==> config.mk <==
export PLATFORM = ihp-sg13g2
export DESIGN_NAME = cache_bank_requester
export DESIGN_NICKNAME = d
export VERILOG_FILES = /design/src/rtl/cache_req_pkg.sv /design/src/rtl/cache_bank_req_fsm.sv /design/src/rtl/cache_bank_requester.sv
export SDC_FILE = /design/constraint.sdc
export NUM_CORES = 2
export LEC_CHECK = 0
export BUFFER_PORTS_ARGS = -buffer_cell sg13g2_buf_2
export CAP_MARGIN = 10
export CORE_UTILIZATION = 45
export CTS_BUF_LIST = sg13g2_buf_4 sg13g2_buf_8
export DETAILED_ROUTE_END_ITERATION = 12
export GPL_ROUTABILITY_DRIVEN = 0
export PLACE_DENSITY = 0.68
export SLEW_MARGIN = 20
export SYNTH_ARGS = -nofsm -noshare
export SYNTH_HDL_FRONTEND = slang
export SYNTH_HIERARCHICAL = 1
export SYNTH_SLANG_ARGS = --single-unit
==> constraint.sdc <==
create_clock -name CLK -period 4.9 [get_ports CLK]
set_clock_uncertainty 0.15 [all_clocks]
set_input_delay 0.98 -clock CLK [delete_from_list [all_inputs] [get_ports CLK]]
set_output_delay 0.98 -clock CLK [all_outputs]
set_load 0.03 [all_outputs]
==> src/rtl/cache_req_pkg.sv <==
// ---------------------------------------------------------------------------
// cache_req_pkg
// Shared definitions for the cache bank requester: default geometry, the
// per-bank state encoding and the address-to-bank interleave helper.
// ---------------------------------------------------------------------------
package cache_req_pkg;

  localparam int unsigned NBANKS_DEFAULT  = 16;
  localparam int unsigned AW_DEFAULT      = 32;
  localparam int unsigned DW_DEFAULT      = 32;
  localparam int unsigned TIMEOUT_DEFAULT = 64;

  typedef enum logic [1:0] {
    IDLE = 2'd0,
    REQ  = 2'd1,
    DONE = 2'd2
  } bank_state_e;

  // Word interleave: consecutive 32-bit words land in consecutive banks.
  // The caller truncates the result to log2(nbanks) bits.
  function automatic logic [63:0] bank_sel(input logic [63:0] addr,
                                           input int unsigned nbanks);
    return (addr >> 2) & (64'(nbanks) - 64'd1);
  endfunction

endpackage

==> src/rtl/cache_bank_req_fsm.sv <==
// ---------------------------------------------------------------------------
// cache_bank_req_fsm
// One bank's request tracker. Holds the request address while Req is high,
// captures Ack data (or flags a timeout), and parks the result until the
// response is popped upstream.
//
// Ports:
//   CLK, RSTn    clock, asynchronous active-low reset
//   start_i      accept a new request for this bank (only honoured in IDLE)
//   addr_i       address of the accepted request
//   ack_i        bank acknowledge pulse
//   data_i       bank read data, valid with ack_i
//   pop_i        upstream consumed this bank's response
//   req_o        bank request level
//   addr_o       bank address (stable while req_o is high)
//   idle_o       bank can take a new request
//   done_o       response is ready in data_o/err_o
//   data_o       captured read data (0 after timeout)
//   err_o        1 = request timed out
//   spurious_o   ack_i seen while not waiting for one
// ---------------------------------------------------------------------------
module cache_bank_req_fsm
  import cache_req_pkg::*;
#(
  parameter int unsigned AW      = AW_DEFAULT,
  parameter int unsigned DW      = DW_DEFAULT,
  parameter int unsigned TIMEOUT = TIMEOUT_DEFAULT
) (
  input  logic          CLK,
  input  logic          RSTn,
  input  logic          start_i,
  input  logic [AW-1:0] addr_i,
  input  logic          ack_i,
  input  logic [DW-1:0] data_i,
  input  logic          pop_i,
  output logic          req_o,
  output logic [AW-1:0] addr_o,
  output logic          idle_o,
  output logic          done_o,
  output logic [DW-1:0] data_o,
  output logic          err_o,
  output logic          spurious_o
);

  localparam int unsigned CW = $clog2(TIMEOUT) + 1;
  localparam logic [CW-1:0] CNT_LAST = CW'(TIMEOUT - 1);

  bank_state_e   state_q, state_d;
  logic [CW-1:0] cnt_q, cnt_d;
  logic [AW-1:0] addr_q, addr_d;
  logic [DW-1:0] data_q, data_d;
  logic          err_q, err_d;

  always_comb begin
    state_d = state_q;
    cnt_d   = cnt_q;
    addr_d  = addr_q;
    data_d  = data_q;
    err_d   = err_q;
    case (state_q)
      IDLE: begin
        if (start_i) begin
          state_d = REQ;
          addr_d  = addr_i;
          cnt_d   = '0;
        end
      end
      REQ: begin
        // Ack is checked first so that an Ack landing on the final
        // timeout cycle still returns good data.
        if (ack_i) begin
          state_d = DONE;
          data_d  = data_i;
          err_d   = 1'b0;
        end else if (cnt_q == CNT_LAST) begin
          state_d = DONE;
          data_d  = '0;
          err_d   = 1'b1;
        end else begin
          cnt_d = cnt_q + 1'b1;
        end
      end
      DONE: begin
        if (pop_i) begin
          state_d = IDLE;
        end
      end
      default: state_d = IDLE;
    endcase
  end

  always_ff @(posedge CLK or negedge RSTn) begin
    if (!RSTn) begin
      state_q <= IDLE;
      cnt_q   <= '0;
      addr_q  <= '0;
      data_q  <= '0;
      err_q   <= 1'b0;
    end else begin
      state_q <= state_d;
      cnt_q   <= cnt_d;
      addr_q  <= addr_d;
      data_q  <= data_d;
      err_q   <= err_d;
    end
  end

  assign req_o      = (state_q == REQ);
  assign idle_o     = (state_q == IDLE);
  assign done_o     = (state_q == DONE);
  assign addr_o     = addr_q;
  assign data_o     = data_q;
  assign err_o      = err_q;
  // Covers both stray Acks in IDLE and late Acks after a timeout.
  assign spurious_o = ack_i && (state_q != REQ);

endmodule

==> src/rtl/cache_bank_requester.sv <==
// ---------------------------------------------------------------------------
// cache_bank_requester
// Initiator side of the banked cache port. Accepts upstream reads, steers
// each to a bank by word interleave, keeps one request per bank in flight
// and returns responses strictly in accept order.
//
// Ports:
//   CLK, RSTn       clock, asynchronous active-low reset
//   Up_Req_Valid    upstream request valid
//   Up_Req_Ready    request accepted when Valid && Ready
//   Up_Req_Addr     byte address
//   Up_Resp_Valid   response valid
//   Up_Resp_Ready   upstream takes response
//   Up_Resp_Data    read data (0 on error)
//   Up_Resp_Err     1 = bank timed out
//   Bank_Req        per-bank request level
//   Bank_Addr       per-bank address, bank i at [i*AW +: AW]
//   Bank_Data       per-bank read data, bank i at [i*DW +: DW]
//   Bank_Ack        per-bank acknowledge pulse
//   Spurious_Ack    sticky: Ack seen on a bank not waiting for one
// ---------------------------------------------------------------------------
module cache_bank_requester
  import cache_req_pkg::*;
#(
  parameter int unsigned NBANKS  = NBANKS_DEFAULT,
  parameter int unsigned AW      = AW_DEFAULT,
  parameter int unsigned DW      = DW_DEFAULT,
  parameter int unsigned TIMEOUT = TIMEOUT_DEFAULT
) (
  input  logic                 CLK,
  input  logic                 RSTn,
  input  logic                 Up_Req_Valid,
  output logic                 Up_Req_Ready,
  input  logic [AW-1:0]        Up_Req_Addr,
  output logic                 Up_Resp_Valid,
  input  logic                 Up_Resp_Ready,
  output logic [DW-1:0]        Up_Resp_Data,
  output logic                 Up_Resp_Err,
  output logic [NBANKS-1:0]    Bank_Req,
  output logic [NBANKS*AW-1:0] Bank_Addr,
  input  logic [NBANKS*DW-1:0] Bank_Data,
  input  logic [NBANKS-1:0]    Bank_Ack,
  output logic                 Spurious_Ack
);

  localparam int unsigned BW   = $clog2(NBANKS);
  localparam int unsigned CNTW = BW + 1;
  localparam logic [CNTW-1:0] FIFO_DEPTH = CNTW'(NBANKS);

  logic [BW-1:0]     req_sel;
  logic              accept;
  logic              pop;
  logic              resp_valid;
  logic [BW-1:0]     head_bank;
  logic              fifo_full;

  logic [NBANKS-1:0] bank_idle;
  logic [NBANKS-1:0] bank_done;
  logic [NBANKS-1:0] bank_req;
  logic [NBANKS-1:0] bank_err;
  logic [NBANKS-1:0] bank_spur;
  logic [DW-1:0]     bank_data [NBANKS];

  // Order FIFO: bank IDs in accept order. Pointers wrap naturally because
  // NBANKS is a power of two.
  logic [BW-1:0]     fifo_mem [NBANKS];
  logic [BW-1:0]     wr_ptr_q, wr_ptr_d;
  logic [BW-1:0]     rd_ptr_q, rd_ptr_d;
  logic [CNTW-1:0]   count_q, count_d;
  logic              spurious_q, spurious_d;

  assign req_sel   = BW'(bank_sel(64'(Up_Req_Addr), NBANKS));
  assign fifo_full = (count_q == FIFO_DEPTH);
  assign head_bank = fifo_mem[rd_ptr_q];

  // A bank being popped this cycle is still DONE, so a same-cycle accept to
  // it is refused here and retried next cycle.
  assign Up_Req_Ready = bank_idle[req_sel] && !fifo_full;
  assign accept       = Up_Req_Valid && Up_Req_Ready;

  assign resp_valid    = (count_q != '0) && bank_done[head_bank];
  assign pop           = resp_valid && Up_Resp_Ready;
  assign Up_Resp_Valid = resp_valid;
  assign Up_Resp_Data  = resp_valid ? bank_data[head_bank] : '0;
  assign Up_Resp_Err   = resp_valid && bank_err[head_bank];
  assign Bank_Req      = bank_req;
  assign Spurious_Ack  = spurious_q;

  generate
    for (genvar gi = 0; gi < NBANKS; gi++) begin : g_bank
      cache_bank_req_fsm #(
        .AW      (AW),
        .DW      (DW),
        .TIMEOUT (TIMEOUT)
      ) u_fsm (
        .CLK        (CLK),
        .RSTn       (RSTn),
        .start_i    (accept && (req_sel == BW'(gi))),
        .addr_i     (Up_Req_Addr),
        .ack_i      (Bank_Ack[gi]),
        .data_i     (Bank_Data[gi*DW +: DW]),
        .pop_i      (pop && (head_bank == BW'(gi))),
        .req_o      (bank_req[gi]),
        .addr_o     (Bank_Addr[gi*AW +: AW]),
        .idle_o     (bank_idle[gi]),
        .done_o     (bank_done[gi]),
        .data_o     (bank_data[gi]),
        .err_o      (bank_err[gi]),
        .spurious_o (bank_spur[gi])
      );
    end
  endgenerate

  always_comb begin
    wr_ptr_d   = wr_ptr_q;
    rd_ptr_d   = rd_ptr_q;
    count_d    = count_q;
    spurious_d = spurious_q | (|bank_spur);
    if (accept) begin
      wr_ptr_d = wr_ptr_q + 1'b1;
    end
    if (pop) begin
      rd_ptr_d = rd_ptr_q + 1'b1;
    end
    case ({accept, pop})
      2'b10:   count_d = count_q + 1'b1;
      2'b01:   count_d = count_q - 1'b1;
      default: count_d = count_q;
    endcase
  end

  always_ff @(posedge CLK or negedge RSTn) begin
    if (!RSTn) begin
      wr_ptr_q   <= '0;
      rd_ptr_q   <= '0;
      count_q    <= '0;
      spurious_q <= 1'b0;
    end else begin
      wr_ptr_q   <= wr_ptr_d;
      rd_ptr_q   <= rd_ptr_d;
      count_q    <= count_d;
      spurious_q <= spurious_d;
    end
  end

  // Entry storage needs no reset: count_q gates every read of it.
  always_ff @(posedge CLK) begin
    if (accept) begin
      fifo_mem[wr_ptr_q] <= req_sel;
    end
  end

endmodule

After elaboration in Yosys (flattened, before gate mapping) --
Memories as Yosys holds them, arrays and structs flattened. Index checks and enable logic that the tools add are counted.
Cells by class: add/sub/neg operators 20, order comparisons 3, equality and inequality tests 177, multiplexer cells 221, bitwise operators 2, reductions and logical operators 171
Operators with widths (number):
- two-way mux 32 bit | 35
- two-way mux 7 bit | 48
- case mux 7 bit (2 select lines) | 16
- binary-select mux 32 bit (select 4 bit) | 1
- two-way mux 2 bit | 64
- adder 7 x 1 -> 7 bit, second input constant | 16
- == test 7 x 6 -> 1 bit, second input constant | 16
- inequality test 2 x 1 -> 1 bit, second input constant | 48
- case mux 2 bit (3 select lines) | 16
- nonzero test 2 bit | 33
- == test 4 bit, second input constant | 16
- inequality test 2 bit, second input constant | 32
- AND reduction 2 bit | 32
- AND reduction 4 bit | 16
- logical AND 1 bit | 53
- inequality test 3 bit, second input constant | 16
- AND reduction 3 bit | 16
- two-way mux 1 bit | 37
- == test 2 x 1 -> 1 bit, second input constant | 17
- == test 2 bit, second input constant | 17
- == test 4 x 3 -> 1 bit, second input constant | 8
- zero test 2 bit | 16
- == test 4 x 2 -> 1 bit, second input constant | 4
- OR reduction 16 bit | 1
- 14 further kinds | 20
Storage, ports and cells: register bits after elaboration 1198, memory bits (writable) 64, input port bits 564, output and inout bits 564, memories kept 1
Memories:
- fifo_mem | words 16, width 4, rd ports 1, clocked after Yosys merged registers in 0, wr ports 1, RTL line cache_bank_requester.sv:66 | logic [BW-1:0] fifo_mem [NBANKS];

Logic depth before layout (Yosys ltp) --
depth after elaboration 8, depth in mapped cells 16, mapped depth without buffers 11

Hierarchy --
The synthesis kept the hierarchy.
By module, submodules not included:
- cache_bank_req_fsm at g_bank[0].u_fsm ... | instances 10, cells each 230, area an instance 5501.2 µm², sequential area each 3625.2 µm²
- cache_bank_req_fsm at g_bank[4].u_fsm ... | instances 6, cells each 230, area an instance 5503.0 µm², sequential area each 3625.2 µm²
- cache_bank_requester | instances 1, cells each 694, area an instance 15541.3 µm², sequential area each 3821.1 µm²

Least setup slack after synthesis --
Ideal clock, no wire load.
path type input port to flip-flop, from input port Up_Req_Addr[2], to register g_bank[4].u_fsm.addr_q[0], library setup time 0.119 ns, data arrival time 2.692 ns, data required time 4.631 ns, path slack 1.939 ns, stages 13, cells stage by stage buf_4 > mux4_1 > mux4_1 > inv_1 > a21oi_1 > and2_1 > buf_4 > nand3b_1 > nor2_1 > nand2_1 > buf_1 > buf_1 > mux2_1
On the way: cells in the longest elaborated chain, start to end 6, elaborated cells between the ends (all ways) 7, those cells by class eq/ne: 1; mux: 2; reduce/logical: 4
RTL lines:
- start: declaration | RTL line cache_bank_requester.sv:34 | input logic [AW-1:0] Up_Req_Addr,
- binary-select mux 1 bit (select 4 bit) | RTL line cache_bank_requester.sv:78 | assign Up_Req_Ready = bank_idle[req_sel] && !fifo_full;
- two-way mux 1 bit (implied by the code) | RTL line cache_bank_requester.sv:78
- logical AND 1 bit | RTL line cache_bank_requester.sv:78
- via Up_Req_Ready | RTL line cache_bank_requester.sv:33 | output logic Up_Req_Ready,
- logical AND 1 bit | RTL line cache_bank_requester.sv:79 | assign accept = Up_Req_Valid && Up_Req_Ready;
- logical AND 1 bit | RTL line cache_bank_requester.sv:98 | .start_i (accept && (req_sel == BW'(gi))),
- AND reduction 2 bit (no source line)
- end signal: assignment | RTL line cache_bank_req_fsm.sv:102 | addr_q <= addr_d;
- end: declaration | RTL line cache_bank_req_fsm.sv:50 | logic [AW-1:0] addr_q, addr_d;
The timed path passes the listed nets, and every way through them passes these cells. The select of a mux whose other input is x is not followed. A chain may end at the register's enable or synchronous reset.

Worst setup path after layout --
from register rd_ptr_q[0], to output port Up_Resp_Data[20]
On the way: cells in the longest elaborated chain, start to end 6, elaborated cells between the ends (all ways) 9, those cells by class mux: 6; bitwise: 1; reduce/logical: 1; memory: 1
RTL lines:
- start: declaration | RTL line cache_bank_requester.sv:68 | logic [BW-1:0] rd_ptr_q, rd_ptr_d;
- start signal: assignment | RTL line cache_bank_requester.sv:140 | rd_ptr_q <= rd_ptr_d;
- memory (16 x 4 bit) *
- NOT 4 -> 5 bit (implied by the code) | RTL line cache_bank_requester.sv:84 | assign Up_Resp_Data = resp_valid ? bank_data[head_bank] : '0;
- binary-select mux 32 bit (select 4 bit) | RTL line cache_bank_requester.sv:84
- two-way mux 32 bit (implied by the code) (2 in a row) | RTL line cache_bank_requester.sv:84
- two-way mux 32 bit * | RTL line cache_bank_requester.sv:84
- end: declaration | RTL line cache_bank_requester.sv:37 | output logic [DW-1:0] Up_Resp_Data,
Mark *: on every way between the ends. The rest lies on a longest branch, timed or not. The select of a mux whose other input is x is not followed.

==> metrics.md <==
| Metric | Value |
|---|---|
| Status | `complete, but fails checks` |
| Failing checks | `max-fanout violations` |
| Final setup margin | `around 290 ps` |
| First-pass GRT wire length | `just over 400000 um` |
| HPWL Detailed | `approximately 240000 um` |
| DIE HEIGHT | `around 510 um` |
| Peak supply drop | `4.96 mV` |
| Worst path required time | `between 3000 and 4000 ps` |
| Crit Path Max Fanout | `8` |
| Die area | `0.265 sq mm` |
| Max-cap viol count | `0` |
| Clk root buf | `buf_8` |
| Routed length per instance | `roughly 48 um` |
| CTS tree | `built` |
| Leak | `between 7000 and 8000 nW` |
| Htree depth | `5` |
| Hold_buf cts | `0` |
| Synth Flop Type | `dfrbpq_1` |
| Worst Max-Slew Pin Slew | `994 ps` |
| Largest net degree at the start of global routing | `17` |
| Share of cells above drive strength 1 | `25.2%` |
| Final min period | `4610 ps` |
| Critical Path, Cell by Cell | `buf_2 -> mux4_1 -> inv_1 -> nor4_2 -> nor4_2 -> buf_2 -> buf_1 -> mux2_2 -> a22oi_1 -> nand4_1 -> nand2_2 -> buf_2 -> buf_1 -> a21oi_1 -> buf_2` |
| Max-fanout violation count | `1` |
| Top cell by count, worst path | `buf_2` |
| Pre-antenna DRT Iters | `5` |
| DR vias/cell | `slightly below 7` |
| Synthesis warning total | `19` |
| Seq cells post-synth | `between 1000 and 1500` |
| Most common cell after layout, fill and taps aside | `dfrbpq_1` |
| Vias after detailed routing | `a little over 40000` |
| Synth top area share | `between 50% and 60%` |
| Syn Inst Count | `~4400` |
| Clock Sinks | `approximately 1300` |
| Hold WC Path Type | `flop to flop` |
| Number of library cell types mapped by synthesis | `42` |
| Final setup vio count | `0` |
| Pins Over Slew Limit | `0` |
| Fmax | `217 MHz` |
| Core ar. | `roughly 0.23 sq mm` |
| Final Cycle Share | `94.2%` |
| Nets | `6648` |
| Worst Setup End Kind | `primary output` |
| CP max stage delay | `roughly 270 ps` |
| Synth area leaders | `dfrbpq_1 60%, mux2_1 11%, a21o_1 6.3%, mux4_1 5.5%, and2_1 4.8%` |
| Cell type with the highest aggregate area in the netlist | `dfrbpq_1` |
| Total global routing overflow | `0` |
| Die width | `between 500 and 600 um` |
| Area Overhead vs Synth | `15.9%` |
| ANT cells | `0` |
| Max clock buf depth | `4` |
| Core Rows | `~130` |
| Critical Path Start Type | `flop` |
| Gr usage total | `approximately 14%` |
| Final ANT Viol Nets | `0` |
| Well tap count | `0` |
| Sequential area share after synthesis | `59.7%` |
| Vias in the first global route | `approximately 44000` |
| Leading cell types in the layout, fill and taps excluded | `1262 x dfrbpq_1, 1161 x buf_2, 608 x mux2_1` |
| DRC violation total after the first TritonRoute iteration | `approximately 2500` |
| TritonCTS Buffers | `a little over 200` |
| Initial antenna violation count | `2` |
| Initial Util | `between 40% and 50%` |
| I/O Buffers | `1127` |
| Setup CP Type | `flop to primary output` |
| Reg clk slew, reported paths | `about 30 ps` |
| DRC viols | `0` |
| Max_slew headroom | `approximately three fifths` |
| CP arrival | `about 3500 ps` |
| # IOs | `~1100` |
| Worst skew pair latency | `480 ps` |
| Avg Cell Area, Syn | `between 20 and 25 sq um` |
| Pwr per Cell Area | `about 340 mW/mm^2` |
| Worst path slowest cell | `mux4_1` |
| Unrepaired setup endpoints after global routing | `no` |
| Setup TNS | `0 ps` |
| Final hold violations | `0` |
| Placement Setup Slack | `around 420 ps` |
| Mapped Area | `between 0.1 and 0.15 sq mm` |
| Total wire length | `between 200000 and 300000 um` |
==> Yosys cell counts (17+ instances only) <==
master	number
and2_1	551
nor2b_1	17
a21oi_1	73
nand3b_1	19
dfrbpq_1	1262
buf_8	68
o21ai_1	151
nand4_1	19
inv_1	91
mux2_1	608
nor2_1	88
nand2b_1	43
nor4_1	31
buf_1	166
nor3_1	46
nand2_1	108
a21o_1	515
nand2b_2	17
buf_2	18
nor4_2	40
mux4_1	149
buf_4	31
nand3_1	23
a22oi_1	103
or3_2	32
==> registers in the layout (all words and copies together) (netlist names) <==
signal and count:
wr_ptr_q 4, count_q 5, g_bank.u_fsm/data_o 512, g_bank.u_fsm/addr_o 512
g_bank.u_fsm/cnt_q 112, Spurious_Ack 1, g_bank.u_fsm/state_q 32, rd_ptr_q 4
g_bank.u_fsm/err_o 16, fifo_mem 64
==> per-stage QoR <==
stage / total power, W / std cells / instance area [sq um] / utilization, % / hold slack (ps)
finish: 0.0414 / 6086 / 120000 / 52.6 / 127
global route: 0.0426 / 6086 / 120000 / 52.6 / 140
CTS: 0.0412 / 6086 / 120000 / 52.6 / 128
detailed placement: 0.0355 / 5872 / 115000 / 50.4 / 117
global placement: 0.0352 / 5872 / 115000 / 50.4 / 114
floorplan: 0.0309 / 4437 / 104000 / - / 105
==> power by group <==
| part | internal, W | total [W] | switching (W) |
|---|---|---|---|
| Clock | 0.00315 | 0.00583 | 0.00267 |
| Sequential | 0.0199 | 0.0219 | 0.00198 |
| Combinational | 0.00655 | 0.0136 | 0.00707 |
| Total | 0.0296 | 0.0414 | 0.0117 |
==> path summary, 6_finish.rpt <==
check,end,cells after the start,startpoint,slack [ps]
worst min-delay path,g_bank[0].u_fsm/cnt_q[6]$_DFFE_PN0P_,2,g_bank[0].u_fsm/cnt_q[6]$_DFFE_PN0P_,130
worst max register to register,g_bank[8].u_fsm/state_q[1]$_DFFE_PN0P_,16,rd_ptr_q[0]$_DFFE_PN0P_,1720
worst min register to register,g_bank[0].u_fsm/cnt_q[6]$_DFFE_PN0P_,2,g_bank[0].u_fsm/cnt_q[6]$_DFFE_PN0P_,130
min in group asynchronous,g_bank[6].u_fsm/data_o[1]$_DFFE_PN0P_,2,RSTn,850
max in group asynchronous,g_bank[8].u_fsm/data_o[24]$_DFFE_PN0P_,6,RSTn,2520
worst max-delay path,Up_Resp_Data[20],15,rd_ptr_q[0]$_DFFE_PN0P_,290
==> worst max-delay path: cells and delay by family, from the launching register on <==
family,cells,cell delay [ps]
buf+inv,7,1260
compound gates,2,240
simple gates,4,770
mux,2,500
flops,1,260
==> cells by family (layout without fill, tap and decap cells) <==
kind of cell,Yosys count,after routing,synth area share [%]
flip-flops,1262,1262,59.7
other,1,64,0.00701
AO/OA/AOI/OAI,848,848,9.44
AND/OR/NAND/NOR,1098,1098,10.4
multiplexers,763,763,16.2
buffers and inverters,394,2043,4.07
XOR/XNOR,8,8,0.112
==> metal layers <==
layer | vias to the layer above | global-route usage (%) | wire (um)
Metal5 | - | 0.111 | 776
Metal4 | 29 | 0.321 | 7670
Metal3 | 954 | 25.0 | 147000
Metal2 | 20500 | 30.0 | 137000
Metal1 | 20100 | - | -
==> cell type report <==
class                      instances  area [sq um]
tie                               64           464
multi-input combinational       2717         37500
inverter                         107           611
clock inverter                     2          10.9
fill                           12100        108000
clock buffer                     209          4930
timing repair buffer            1725         14700
sequential                      1262         61800
==> what timing repair did <==
item / in CTS / in global routing
setup buffers: 3 / 0
endpoints found under the setup margin: 20 / 16
pin swaps: 1 / 0
gates cloned: 0 / 0
gates resized for setup: 0 / 2
Power figures use the tool's default switching activity.
